==> config.mk <==
export PLATFORM = asap7
export DESIGN_NAME = matrix_row_loader
export DESIGN_NICKNAME = d
export VERILOG_FILES = /design/src/rtl/matrix_pkg.sv /design/src/rtl/matrix_bank.sv /design/src/rtl/matrix_row_loader.sv
export SDC_FILE = /design/constraint.sdc
export NUM_CORES = 1
export LEC_CHECK = 0
export BUFFER_PORTS_ARGS = -buffer_cell BUFx3_ASAP7_75t_R
export CORE_ASPECT_RATIO = 1.5
export CORE_MARGIN = 0.5
export CORE_UTILIZATION = 45
export CORNER = BC
export DETAILED_ROUTE_END_ITERATION = 10
export PLACE_DENSITY = 0.75
export SETUP_SLACK_MARGIN = 50.0
export SYNTH_ARGS = -nofsm -noshare
export SYNTH_HDL_FRONTEND = slang
export SYNTH_SLANG_ARGS = --single-unit
==> constraint.sdc <==
# times in ps, capacitances in fF
create_clock -name clk -period 500 [get_ports clk]
set_input_delay 25 -clock clk [delete_from_list [all_inputs] [get_ports clk]]
set_output_delay 25 -clock clk [all_outputs]
set_load 10 [all_outputs]
==> src/rtl/matrix_pkg.sv <==
// Shared definitions for the matrix loader and the downstream OR-reduction stage.
// MATRIX_ROWS/MATRIX_COLS are the default frame geometry; row_t and matrix_t describe
// one frame, and flatten() produces the bit layout used on the frame bus
// (row r at bits [r*COLS +: COLS]).
package matrix_pkg;

    localparam int MATRIX_ROWS = 16;
    localparam int MATRIX_COLS = 16;

    typedef logic [MATRIX_COLS-1:0] row_t;
    typedef row_t [MATRIX_ROWS-1:0] matrix_t;

    // Width of a row index; a single-row frame still needs a one-bit index
    function automatic int idxWidth(input int n);
        return (n < 2) ? 1 : $clog2(n);
    endfunction

    // Pack a frame into the flat bus layout, row 0 in the least significant bits
    function automatic logic [MATRIX_ROWS*MATRIX_COLS-1:0] flatten(input matrix_t m);
        logic [MATRIX_ROWS*MATRIX_COLS-1:0] flat;
        flat = '0;
        for (int r = 0; r < MATRIX_ROWS; r++) begin
            flat[r*MATRIX_COLS +: MATRIX_COLS] = m[r];
        end
        return flat;
    endfunction

endpackage

==> src/rtl/matrix_bank.sv <==
// One ROWS x COLS frame store: synchronous single-row write, synchronous clear,
// and the whole frame visible at once on a flat read port.
module matrix_bank
    import matrix_pkg::*;
#(
    parameter int ROWS = MATRIX_ROWS,
    parameter int COLS = MATRIX_COLS,
    parameter int RW   = idxWidth(ROWS)
) (
    input  logic                 clk,
    input  logic                 clr_i,
    input  logic                 we_i,
    input  logic [RW-1:0]        row_i,
    input  logic [COLS-1:0]      data_i,
    output logic [ROWS*COLS-1:0] matrix_o
);

    logic [ROWS-1:0][COLS-1:0] bankRows_q;

    // Clear wins over a write so a reset never leaves stale rows behind
    always_ff @(posedge clk) begin
        if (clr_i) begin
            bankRows_q <= '0;
        end else if (we_i) begin
            bankRows_q[row_i] <= data_i;
        end
    end

    assign matrix_o = bankRows_q;

endmodule

==> src/rtl/matrix_row_loader.sv <==
// Collects ROWS row words into a frame and hands complete frames downstream.
// Two banks ping-pong: one fills while the other is held for the consumer, so the
// input keeps taking one row per clock as long as a bank is free.
// Optional build macro: MATRIX_ROW_LOADER_LAST_CHECK_EN adds an s_last framing check
// (err_cnt / err_sticky); without it those outputs are tied to zero.
module matrix_row_loader
    import matrix_pkg::*;
#(
    parameter int ROWS = MATRIX_ROWS,
    parameter int COLS = MATRIX_COLS
) (
    input  logic                 clk,
    input  logic                 rst,
    input  logic [COLS-1:0]      s_row,
    input  logic                 s_valid,
    input  logic                 s_last,
    output logic                 s_ready,
    output logic [ROWS*COLS-1:0] m_matrix,
    output logic                 m_valid,
    input  logic                 m_ready,
    output logic [15:0]          frame_cnt,
    output logic [7:0]           err_cnt,
    output logic                 err_sticky
);

    localparam int RW = idxWidth(ROWS);
    localparam logic [RW-1:0] LAST_ROW = RW'(ROWS - 1);

    logic                 wrSel_q, wrSel_d;
    logic                 rdSel_q, rdSel_d;
    logic [RW-1:0]        wrRow_q, wrRow_d;
    logic [1:0]           full_q, full_d;
    logic [15:0]          frameCnt_q, frameCnt_d;
    logic                 accept;
    logic                 consume;
    logic                 rowIsLast;
    logic [1:0]           bankWe;
    logic [ROWS*COLS-1:0] bankData [2];

    // Ready depends only on registered state, never on m_ready or s_valid
    assign s_ready   = !rst && !full_q[wrSel_q];
    assign accept    = s_valid && s_ready;
    assign m_valid   = full_q[rdSel_q];
    assign consume   = m_valid && m_ready;
    assign rowIsLast = (wrRow_q == LAST_ROW);
    assign m_matrix  = bankData[rdSel_q];
    assign frame_cnt = frameCnt_q;
    assign bankWe[0] = accept && !wrSel_q;
    assign bankWe[1] = accept &&  wrSel_q;

    for (genvar b = 0; b < 2; b++) begin : gBank
        matrix_bank #(
            .ROWS (ROWS),
            .COLS (COLS),
            .RW   (RW)
        ) uBank (
            .clk      (clk),
            .clr_i    (rst),
            .we_i     (bankWe[b]),
            .row_i    (wrRow_q),
            .data_i   (s_row),
            .matrix_o (bankData[b])
        );
    end

    // Bank bookkeeping and frame counter registers
    always_ff @(posedge clk) begin
        if (rst) begin
            wrSel_q    <= 1'b0;
            rdSel_q    <= 1'b0;
            wrRow_q    <= '0;
            full_q     <= 2'b00;
            frameCnt_q <= 16'd0;
        end else begin
            wrSel_q    <= wrSel_d;
            rdSel_q    <= rdSel_d;
            wrRow_q    <= wrRow_d;
            full_q     <= full_d;
            frameCnt_q <= frameCnt_d;
        end
    end

    // Completion and consume always touch different banks, so both may apply in one cycle
    always_comb begin
        wrSel_d    = wrSel_q;
        rdSel_d    = rdSel_q;
        wrRow_d    = wrRow_q;
        full_d     = full_q;
        frameCnt_d = frameCnt_q;
        if (accept) begin
            if (rowIsLast) begin
                wrRow_d         = '0;
                full_d[wrSel_q] = 1'b1;
                wrSel_d         = !wrSel_q;
            end else begin
                wrRow_d = wrRow_q + RW'(1);
            end
        end
        if (consume) begin
            full_d[rdSel_q] = 1'b0;
            rdSel_d         = !rdSel_q;
            frameCnt_d      = frameCnt_q + 16'd1;
        end
    end

`ifdef MATRIX_ROW_LOADER_LAST_CHECK_EN
    logic [7:0] errCnt_q, errCnt_d;
    logic       errSticky_q, errSticky_d;
    logic       lastMismatch;

    assign lastMismatch = accept && (s_last != rowIsLast);
    assign err_cnt      = errCnt_q;
    assign err_sticky   = errSticky_q;

    // Count framing mismatches, saturating so a broken producer cannot wrap the count
    always_comb begin
        errCnt_d    = errCnt_q;
        errSticky_d = errSticky_q;
        if (lastMismatch) begin
            errSticky_d = 1'b1;
            if (errCnt_q != 8'hFF) begin
                errCnt_d = errCnt_q + 8'd1;
            end
        end
    end

    // Error registers are cleared only by reset
    always_ff @(posedge clk) begin
        if (rst) begin
            errCnt_q    <= 8'd0;
            errSticky_q <= 1'b0;
        end else begin
            errCnt_q    <= errCnt_d;
            errSticky_q <= errSticky_d;
        end
    end
`else
    logic unusedLast;

    assign unusedLast = s_last;
    assign err_cnt    = 8'd0;
    assign err_sticky = 1'b0;
`endif

endmodule
# Yosys cells after proc, flatten, opt, wreduce, memory -nomap -nowiden
# Cells that the tools add are included.
dict set report classes {
  order_cmp 7
  shifts 0
  add_sub_neg 2
  eq_ne 1
  n_reduce_logical 13
  bitwise 4
  n_mul 0
  n_mux 19
  div 0
}
# cell count
set op_table {}
lappend op_table {{2-to-1 mux 256 bit} 3}
lappend op_table {{bitwise mux 256 bit} 2}
lappend op_table {{demux 16 bit (select 4 bit)} 1}
lappend op_table {{adder 16 x 1 -> 16 bit, second input constant} 1}
lappend op_table {{2-to-1 mux 16 bit} 1}
lappend op_table {{logical AND 1 bit} 8}
lappend op_table {{2-to-1 mux 1 bit} 6}
lappend op_table {{2-to-1 mux 2 bit} 3}
lappend op_table {{less-than comparator 4 x 5 -> 1 bit, second input constant} 1}
lappend op_table {{adder 4 x 1 -> 4 bit, second input constant} 1}
lappend op_table {{== test 4 bit, second input constant} 1}
lappend op_table {{>= comparator 4 x 1 -> 1 bit, second input constant} 1}
lappend op_table {{zero test 1 bit} 4}
lappend op_table {{less-than comparator 1 x 2 -> 1 bit, second input constant} 2}
lappend op_table {{2-to-1 mux 4 bit} 1}
lappend op_table {{bitwise AND 2 bit} 1}
lappend op_table {{demux 1 bit (select 1 bit)} 2}
lappend op_table {{>= comparator 1 bit, second input constant} 2}
lappend op_table {{>= comparator 2 bit, second input constant} 1}
lappend op_table {{inverter 1 -> 2 bit} 1}
lappend op_table {{inverter 2 bit} 1}
lappend op_table {{bitwise OR 2 bit} 1}
lappend op_table {{AND reduction 2 bit} 1}
dict set report totals {
  ram_bits 0
  out_inout_bits 283
  mem_bits_ro 0
  n_memories 0
  latchBits 0
  elab_cells 83
  regBits 536
}

# Logic depth before layout (Yosys ltp)
# Gate-level depths: netlist of run 1.
dict set report depth {
  depth_word 9
  ltp_mapped 7
}

# Modules after synthesis
# A second synthesis of run 1 with hierarchy kept.
dict set report unflattened {
  cells_unflattened 3083
  hier_area_um2 373.715
}
# module instances area_per_inst_um2 seq_area_each_um2 cells_per_inst
set by_module_without_submodules {}
lappend by_module_without_submodules {matrix_bank 2 153.105 74.650 1180}
lappend by_module_without_submodules {matrix_row_loader 1 67.505 6.998 723}

# Worst setup path after synthesis of run 1
# No wires, ideal clock.
dict set report synth_path {
  path_kind {flip-flop to flip-flop}
  startpoint {register wrRow_q[2]}
  endpoint {register gBank[1].uBank.bankRows_q, in the netlist gBank[1].uBank.matrix_o[62]}
  t_required_ps 484.8
  path_stages_with_launch 7
  arrival_time_ps 195.5
  path_buffers 1
  setup_ps 15.2
  slack_ps 289.3
  cell_sequence {DFFHQNx1 INVx1 OR4x1 OR4x1 BUFx3 NAND2x1 OA211x2}
}
dict set report synth_via {
  elab_chain_len 5
}
# item line_no
set synth_lines {}
lappend synth_lines {{start: declaration} matrix_row_loader.sv:31} ;# logic [RW-1:0] wrRow_q, wrRow_d;
lappend synth_lines {{start signal: assignment} matrix_row_loader.sv:77} ;# wrRow_q <= wrRow_d;
lappend synth_lines {{less-than comparator 4 x 5 -> 1 bit (not written as such) / >= comparator 4 x 1 -> 1 bit (equally long branches)} matrix_bank.sv:25} ;# bankRows_q[row_i] <= data_i;
lappend synth_lines {{logical AND 1 bit (not written as such)} matrix_bank.sv:25}
lappend synth_lines {{2-to-1 mux 16 bit (not written as such)} matrix_bank.sv:25}
lappend synth_lines {{demux 16 bit (select 4 bit) *} matrix_bank.sv:25}
lappend synth_lines {{bitwise mux 256 bit *} matrix_bank.sv:25}
lappend synth_lines {{end signal: indexed assignment} matrix_bank.sv:25}
lappend synth_lines {{end: declaration} matrix_bank.sv:18} ;# logic [ROWS-1:0][COLS-1:0] bankRows_q;
# Mark *: on every way between the ends. The rest lies on a longest branch, timed or not.
# A chain may end at the register's enable or synchronous reset.

# Final worst setup path of run 1
dict set report layout_path {
  startpoint {register rdSel_q}
  endpoint {output m_matrix[157]}
}
dict set report layout_via {
  elab_chain_len 4
}
# item line_no
set layout_lines {}
lappend layout_lines {{start: declaration} matrix_row_loader.sv:30} ;# logic rdSel_q, rdSel_d;
lappend layout_lines {{start signal: assignment} matrix_row_loader.sv:76} ;# rdSel_q <= rdSel_d;
lappend layout_lines {{inverter 1 -> 2 bit (not written as such)} matrix_row_loader.sv:46} ;# assign m_matrix = bankData[rdSel_q];
lappend layout_lines {{2-to-1 mux 256 bit (not written as such) (3 in a row)} matrix_row_loader.sv:46}
lappend layout_lines {{end: declaration} matrix_row_loader.sv:18} ;# output logic [ROWS*COLS-1:0] m_matrix,
# Every way passes these cells. The select of a mux whose other input is x is not followed.

==> flow_metrics.py, run 1 <==
metrics = {
    "run_status": {
        "status": "finished, violations left",
        "violations": "max-slew violations",
    },
    "floorplan": {
        "core_sq_um": 772,
        "num_rows": 126,
        "die_area_sq_um": 834,
        "die_y_um": 35.1,
        "dieWidth_um": 23.7,
        "io_pins": 304,
        "start_util_pct": 45.2,
    },
    "sta": {
        "fin_skew_ps": 9.38,
        "slew_violations": 112,
        "tns_ps": 0,
        "setup_viol": 0,
        "worstMarginPinSlew_ps": 344,
        "period_needed_ps": 385,
        "rsz0062_at_grt": "false",
        "max_freq_mhz": 2590,
        "fin_crit_sh_pct": 77.1,
        "slew_headroom_pct": -7.44,
        "hold_viol_final": 0,
    },
    "setup_path": {
        "cp_max_fo": 110,
        "cp-end-kind": "primary output",
        "setup.worst_path.start_class": "flop",
        "timing.rr.end": "gBank[1].uBank.matrix_o[183]",
        "critical_path_class": "reg -> out",
        "r2r_setup_slack_ps": 208,
        "worst_r2r_path_depth": 5,
        "reg2reg_from": "wrRow_q[2]",
        "crit_required_ps": 475,
        "cp.arrival_ps": 360,
    },
    "detailed_routing": {
        "drc_errors": 0,
        "vias": 24000,
        "drt_wl_total_mm": 7.88,
        "via_per_inst": 8.31,
        "post_drt_wl_per_cell_um": 2.72,
        "drtAntennaViolNets": 0,
        "initialDrtViolationCount": 540,
        "drtPass1Iterations": 4,
    },
    "yosys": {
        "netlist_area_sq_um": 349,
        "yosysSeqAreaShare_pct": 44.8,
        "avgSynthCellArea_sq_um": 0.138,
        "synthTopCellsByCount": "536 x DFFHQNx1, 527 x NAND2x1, 496 x OA211x2, 269 x AND2x2, 260 x AOI21x1",
        "synth-async-reset-ratio_pct": 0,
        "synth_area_leaders": "DFFHQNx1 45%, OA211x2 17%, NAND2x1 13%",
        "synth_cell_types": 29,
        "ys_warn_count": 1,
        "synth_top_area_cell": "DFFHQNx1",
        "yosysMostFrequentCell": "DFFHQNx1",
        "ys_ff_latch": 536,
        "synth_cells": 2521,
        "synthFlopType": "DFFHQNx1",
        "synth_top_area_share_pct": 44.8,
    },
    "clock_network": {
        "clock_latency_ps": 77,
        "cts_tree": "done",
        "h-tree-depth": 1,
        "numCtsBuffers": 26,
        "clk_pin_slew_worst_paths_ps": 16,
        "post_cts_resized": 0,
        "clockBufferDepth": 3,
        "cts_num_sinks": 536,
        "cts-root-buf": "BUFx8",
    },
    "global_routing": {
        "grt.total_usage_pct": 11.1,
        "grt_max_degree": 215,
        "overflow": 0,
        "grt_pass1_vias": 21600,
        "grt_pass1_wl_mm": 11.9,
    },
    "final_layout": {
        "layout.nets": 2644,
        "antenna-diode-count": 0,
        "syn_to_final_growth_pct": 8.37,
        "drive_gt1_share_pct": 44.9,
        "instances_no_fill": 2895,
    },
    "worst_hold_path": {
        "min_path_cells": 3,
        "worstHoldPathType": "in -> reg",
        "holdPathEnd": "gBank[1].uBank.matrix_o[16]",
        "hold_start": "s_row[0]",
    },
    "power_and_ir_drop": {
        "irDropWorstVdd_v": 0.00282,
        "p_leak_uw": 0.259,
        "power_density_nw_per_um2": 7920,
    },
    "placed_design": {
        "hpwl_mm": 4.64,
        "place.gp.congestion": 0.564,
        "io_buffer_count": 293,
        "placed_cells": 2817,
    },
    "run": {
        "maxCapViolations": 0,
    },
}
[critical path: stages (launching register included)]
cell	delay, ps
DFFHQNx3	57
BUFx6f	27
AND2x2	59
AOI21x1	13
BUFx3	25
[how the worst max path moves through the flow]
| stage | from | end | depth (start not counted) |
|---|---|---|---|
| 6_report | rdSel_q | m_matrix[157] | 4 |
| 3_5_place_dp | rst | gBank[0].uBank.matrix_o[10] | 5 |
| 5_1_grt | rdSel_q | m_matrix[120] | 4 |
| 2_1_floorplan | wrRow_q[2] | gBank[1].uBank.matrix_o[62] | 6 |
| 3_3_place_gp | rst | gBank[0].uBank.matrix_o[10] | 5 |
| 4_1_cts | rdSel_q | m_matrix[40] | 4 |
[cell type report]
type	count	area (sq um)
clock buffer	41	11.1
clock inverter	7	1.24
fill	3555	393
inverter	25	1.15
multi-input combinational	1683	171
sequential	536	156
tap	252	7.35
tie	9	0.394
timing repair buffer	342	30.0
[flip-flops by register name (all words and copies together) (netlist names)]
signal                flops
wrSel_q                   1
wrRow_q                   4
gBank.uBank.matrix_o    512
rdSel_q                   1
full_q                    2
frame_cnt                16
[cells in the final DEF, fill, tap and decap left out, types with 2 or more instances in the layout]
cell	Yosys	routed
NAND2x1	527	527
INVx5	0	3
NOR2x1	21	21
AO21x2	9	9
AND3x1	29	29
DFFHQNx1	536	535
OAI21x1	4	4
AND2x2	269	269
OR3x1	22	22
AOI21x1	260	260
AO21x1	9	9
BUFx6f	1	5
BUFx12	0	6
BUFx3	26	307
BUFx8	0	3
BUFx16f	0	25
OR2x2	5	5
BUFx4f	0	3
BUFx2	247	32
TIELOx1	1	9
INVx3	0	4
BUFx24	0	2
OR5x1	2	2
AND5x1	4	4
OA211x2	496	496
XNOR2x2	8	8
OR4x1	12	12
INVx1	25	23
[metrics by stage]
stage	instance area, sq um	hold slack (ps)	util, %	power, uW	setup slack, ps
3_3_place_gp	364	47.0	47.1	1820	173
6_report	378	6.50	49.0	3000	115
5_1_grt	378	2.14	49.0	3040	133
2_1_floorplan	349	34.5	-	1790	289
3_5_place_dp	364	47.7	47.1	1820	171
4_1_cts	378	3.12	49.0	3000	156
[cell families after synthesis]
group	share of synthesized area, %
AO/OA/AOI/OAI	26.0
other	0.0125
buffers and inverters	6.30
flip-flops	44.8
XOR/XNOR	0.368
AND/OR/NAND/NOR	22.6
[power by group]
part           switching, uW  leakage, uW  internal (uW)
sequential              5.78       0.0885           1620
combinational            101        0.159           37.7
clock                    590       0.0117            640
[layer usage]
metal | GRT usage [%] | vias to the layer above | wire (um) | part of all wire [%]
M1 | - | 8851 | - | -
M2 | 26.4 | 13500 | 2960 | 38
M3 | 23.4 | 1531 | 4000 | 51
M4 | 1.97 | 206 | 723 | 9.2
M5 | 1.97 | 0 | 197 | 2.5
M6 | 0 | 0 | 0 | 0
M7 | 0 | - | 0 | 0
[timing repair]
item	CTS	global route
hold buffers	29	0
endpoints found under the hold margin	276	0
setup buffers	0	0
(Power assumes the default switching activity.)
==> inputs of run 2 (changes only) <==
- clock period: 500 -> 405 ps (I/O delays scaled with it)
==> run 2 against run 1 <==
The run now ends clean; clock skew up 6.3 ps; die area stayed put; via count increased by 0.79%; routed wire length is 3.0% higher; cell count is 1.3% higher; non-clock buffer count increased by 38; register-to-register slack got worse by 90 ps; sequential share of layout area shrank 0.37 points; worst setup slack got worse by 51 ps; hold slack worse by 5.0 ps; total power is 23% higher; utilization up 0.44 points.
==> flow_metrics.py, run 2 (same netlist as run 1, synthesis figures left out) <==
metrics = {
    "clock_network": {
        "clock_latency_ps": 83,
        "post-cts-setup-buffer-count": 0,
        "clk_pin_slew_worst_paths_ps": 19,
        "h-tree-depth": 1,
        "cts_tree": "done",
        "cts_num_sinks": 536,
        "cts-root-buf": "BUFx8",
        "numCtsBuffers": 26,
        "post_cts_resized": 0,
        "clockBufferDepth": 3,
    },
    "sta": {
        "tns_ps": 0,
        "setup_slack_ps": 63.6,
        "hold_viol_final": 0,
        "setup_viol": 0,
        "period_needed_ps": 341,
        "fin_crit_sh_pct": 84.3,
        "slew_violations": 0,
        "max_freq_mhz": 2930,
        "worstMarginPinSlew_ps": 240,
        "rsz0062_at_grt": "false",
        "fin_skew_ps": 15.7,
        "slew_headroom_pct": 25.2,
    },
    "detailed_routing": {
        "post_drt_wl_per_cell_um": 2.77,
        "drtPass1Iterations": 4,
        "drtAntennaViolNets": 0,
        "drt_wl_total_mm": 8.12,
        "vias": 24200,
        "initialDrtViolationCount": 607,
        "via_per_inst": 8.27,
        "drc_errors": 0,
    },
    "setup_path": {
        "cp-startpoint": "rdSel_q",
        "reg2reg_from": "wrRow_q[0]",
        "setup.worst_path.start_class": "flop",
        "cp.arrival_ps": 321,
        "critical_path_class": "reg -> out",
        "cp_max_fo": 116,
        "crit_required_ps": 385,
        "cp-end-kind": "primary output",
    },
    "final_layout": {
        "largest_reg_flops": 512,
        "layout_commonest_cell": "DFFHQNx1",
        "layout_common_cells": "535 x DFFHQNx1, 527 x NAND2x1, 496 x OA211x2, 317 x BUFx3, 269 x AND2x2",
        "drive_gt1_share_pct": 45.6,
        "antenna-diode-count": 0,
        "layout.nets": 2682,
        "syn_to_final_growth_pct": 9.35,
        "n_fill_cell": 3588,
    },
    "global_routing": {
        "overflow": 0,
        "gr-usage-m4_pct": 1.94,
        "grt_pass1_vias": 21700,
        "grt-busiest-layer": "M2",
        "m2_usage_pct": 26.9,
        "grt_pass1_wl_mm": 12.2,
        "grt.total_usage_pct": 11.4,
        "grt_max_degree": 235,
        "use_m3_pct": 24.4,
    },
    "floorplan": {
        "start_util_pct": 45.2,
        "core_sq_um": 772,
        "die_area_sq_um": 834,
        "die_y_um": 35.1,
        "dieWidth_um": 23.7,
        "num_rows": 126,
        "io_pins": 304,
    },
    "run_status": {
        "status": "finished, final reports clean",
    },
    "worst_hold_path": {
        "worstHoldPathType": "in -> reg",
        "hold_start": "s_row[4]",
    },
    "power_and_ir_drop": {
        "irDropWorstVdd_v": 0.00427,
        "p_leak_uw": 0.263,
        "power_density_nw_per_um2": 9690,
    },
    "placed_design": {
        "pre_cts_ws_ps": 130,
        "place.gp.congestion": 0.558,
        "io_buffer_count": 293,
        "hpwl_mm": 4.69,
    },
    "run": {
        "maxCapViolations": 0,
    },
}
## run 2: changes by cell type in the layout (fill, tap and decap cells not counted), sizes merged
cell,before,now
BUF,383,418
INV,30,32
## run 2: cell type report
type	count	area [sq um]	area share, %
multi-input cells	1683	171	44.7
flip-flops and latches	536	156	41.0
clock buffers	38	10.8	2.84
well taps	252	7.35	1.92
inverters	25	1.15	0.302
clock inverters	9	1.43	0.374
repair buffers	380	33.5	8.77
tie cells	9	0.394	0.103
## run 2: critical path, stage by stage (launching register included)
cell and delay (ps):
DFFHQNx3 59, BUFx6f 28, AND2x2 50, AOI21x1 11, BUFx3 24
## run 2: path summary, 6_finish.rpt
kind | slack, ps | endpoint | depth (start not counted)
max reg2reg | 118 | gBank[0].uBank.matrix_o[83] | 4
min | 2 | gBank[1].uBank.matrix_o[100] | 3
max | 64 | m_matrix[106] | 4
min reg2reg | 49 | frame_cnt[5] | 2
## run 2: routing by layer
metal  routed length [um]  vias to the layer above
M1                      -                     8926
M2                   3040                    13600
M3                   4180                     1504
M4                    723                      202
M5                    177                        2
M6                      0                        0
M7                      0                        -
## run 2: power by group
part / internal (uW) / total [uW] / switching [uW]
clock: 783 / 1510 / 729
sequential: 2000 / 2010 / 7.08
combinational: 50.3 / 179 / 129
## run 2: what timing repair did
action | in CTS | in global routing
hold buffers | 52 | 0
setup endpoints to repair | 0 | 0
endpoints found under the hold margin | 424 | 0
## run 2: per-stage QoR
stage                     hold WS (ps)  power [uW]  utilization (%)  area (sq um)  instances
after CTS                       0.0336        3710             49.4           381       2930
after global routing             0.627        3760             49.5           382       2932
after floorplan                   29.8        2220                -           349       2529
final                             1.51        3700             49.5           382       2932
after detailed placement          43.3        2240             47.3           365       2831
after global placement            42.6        2240             47.3           365       2831
==> inputs of run 3 (changes only) <==
- PLACE_DENSITY: 0.75 -> 0.77
- clock period: 405 -> 280 ps (I/O delays scaled with it)
==> run 3 against run 2 <==
The flow now finishes with violations (max-slew violations, negative setup slack); sequential share of layout area down 4.1 points; critical endpoint is now m_matrix[97]; clock power up 48%; via count up 3.7%; critical path depth up 5; non-clock buffer count up 121; worst setup slack worse by 64 ps; design area up 11%.
==> flow_metrics.py, run 3 (same netlist as run 1, synthesis figures left out) <==
metrics = {
    "floorplan": {
        "io_pins": 304,
        "die_area_sq_um": 834,
        "start_util_pct": 45.2,
        "die_y_um": 35.1,
        "core_sq_um": 772,
        "num_rows": 126,
        "dieWidth_um": 23.7,
    },
    "clock_network": {
        "cts_num_sinks": 536,
        "clockBufferDepth": 3,
        "h-tree-depth": 1,
        "clock_latency_ps": 76,
        "numCtsBuffers": 26,
        "cts_tree": "done",
        "cts-root-buf": "BUFx8",
        "clk_pin_slew_worst_paths_ps": 20,
    },
    "final_layout": {
        "drive_gt1_share_pct": 48.0,
        "largest_reg_flops": 512,
        "layout_common_cells": "535 x DFFHQNx1, 527 x NAND2x1, 496 x OA211x2, 260 x AOI21x1, 242 x BUFx6f",
        "antenna-diode-count": 0,
        "layout.nets": 2803,
        "instances_no_fill": 3054,
        "syn_to_final_growth_pct": 21.4,
        "layout_commonest_cell": "DFFHQNx1",
        "n_fill_cell": 3293,
    },
    "setup_path": {
        "critPathSlowestCell": "DFFHQNx3",
        "crit_family": "buffers and inverters",
        "path_common_cell": "BUFx6f",
        "crit_required_ps": 266,
        "path_buf_inv": 7,
        "cp-end-kind": "primary output",
        "cp_max_fo": 5,
        "crit_chain": "BUFx3 > BUFx6f > BUFx12f > BUFx6f > BUFx6f > BUFx12f > AND2x4 > AOI21x1 > BUFx6f",
        "max_stage_delay_ps": 54,
        "critical_path_class": "reg -> out",
        "setup.worst_path.start_class": "flop",
        "cp.arrival_ps": 267,
    },
    "placed_design": {
        "placed_cells": 2854,
        "place.gp.congestion": 0.551,
        "hpwl_mm": 4.71,
        "io_buffer_count": 293,
    },
    "sta": {
        "period_needed_ps": 281,
        "fin_skew_ps": 8.55,
        "slew_headroom_pct": -17.8,
        "worstMarginPinSlew_ps": 377,
        "rsz0062_at_grt": "true",
        "slew_violations": 107,
        "setup_viol": 2,
        "tns_ps": -1.05,
        "hold_viol_final": 0,
        "max_freq_mhz": 3560,
        "fin_hold_ws_ps": 5.75,
        "setup_slack_ps": -0.789,
        "fin_crit_sh_pct": 100,
    },
    "power_and_ir_drop": {
        "power_density_nw_per_um2": 12800,
        "pwr-share-clk_pct": 41.3,
        "seqPwrFrac_pct": 53.5,
        "power_frac_comb_pct": 5.1,
        "p_leak_uw": 0.342,
        "switchingPower_uw": 1280,
        "intPower_uw": 4140,
        "irDropWorstVdd_v": 0.00596,
        "switching_share_pct": 23.6,
    },
    "run": {
        "maxCapViolations": 0,
    },
    "run_status": {
        "status": "finished, violations left",
        "violations": "max-slew violations, negative setup slack",
    },
    "detailed_routing": {
        "drtPass1Iterations": 4,
        "vias": 25100,
        "m4WireLength_um": 937,
        "drc_errors": 0,
        "highest_layer": "M5",
        "initialDrtViolationCount": 756,
        "post_drt_wl_per_cell_um": 2.96,
        "via_per_inst": 8.23,
        "wl_m2_mm": 3.24,
        "drtAntennaViolNets": 0,
        "drt_wl_total_mm": 9.04,
        "dr_wl_m3_mm": 4.63,
    },
    "global_routing": {
        "grt.total_usage_pct": 11.9,
        "overflow": 0,
        "grt_max_degree": 215,
        "grt_pass1_wl_mm": 12.5,
        "grt_pass1_vias": 21800,
    },
    "worst_hold_path": {
        "worstHoldPathType": "in -> reg",
    },
}
[run 3: changes by cell type in the layout (fill, tap and decap cells not counted), sizes merged]
| cell | previous run | this run |
|---|---|---|
| BUF | 418 | 538 |
| INV | 32 | 34 |
[run 3: metal layers]
metal / track usage (%) / vias up
M1: - / 9169
M2: 28.9 / 14100
M3: 24.4 / 1700
M4: 2.18 / 203
M5: 2.10 / 0
M6: 0 / 0
M7: 0 / -
[run 3: layout make-up]
type	count	area, sq um	area share, %
Sequential cell	536	156	36.9
Tap cell	252	7.35	1.73
Timing Repair Buffer	501	68.5	16.2
Clock buffer	37	11.1	2.62
Multi-Input combinational cell	1683	177	41.8
Inverter	25	1.20	0.282
Tie cell	9	0.394	0.0929
Clock inverter	11	1.59	0.375
[run 3: final timing paths]
kind | from | to | slack, ps | depth (start not counted)
setup / recovery | rdSel_q | m_matrix[97] | -0.8 | 9
hold / removal | s_row[6] | gBank[0].uBank.matrix_o[102] | 6 | 4
setup reg to reg | rdSel_q | frame_cnt[14] | 6 | 10
hold reg to reg | frame_cnt[15] | frame_cnt[15] | 47 | 2
[run 3: worst register-to-register path, stage by stage (launching register included)]
cell and delay (ps):
DFFHQNx3 54, BUFx3 18, BUFx6f 13, BUFx12f 14
BUFx12f 14, BUFx3 20, AND2x2 18, AO211x2 29
OR5x1 53, NAND2x1 15, AND3x1 18
[run 3: through the flow]
step	utilization, %	worst slack (ps)	total power (uW)	area [sq um]
global placement	47.7	42.1	3240	368
detailed placement	47.7	39.0	3250	368
CTS	50.4	1.31	5420	389
floorplan	-	69.3	3200	349
global route	54.9	-14.5	5510	424
finish	54.9	-0.789	5420	424
[run 3: power by group through the flow]
stage,clock network (uW),logic [uW],registers [uW]
after floorplan,0,198,3010
after global placement,0,235,3010
after detailed placement,0,237,3010
after CTS,2250,265,2910
after global routing,2320,288,2900
final,2240,279,2900
[run 3: what timing repair did]
action                     CTS  global route
setup buffers                4            38
hold buffers                68             0
gates resized for setup     59           646
setup endpoints to repair  293           531
pin swaps                    4            41
gates cloned                 3            38
hold endpoints to repair   509             0
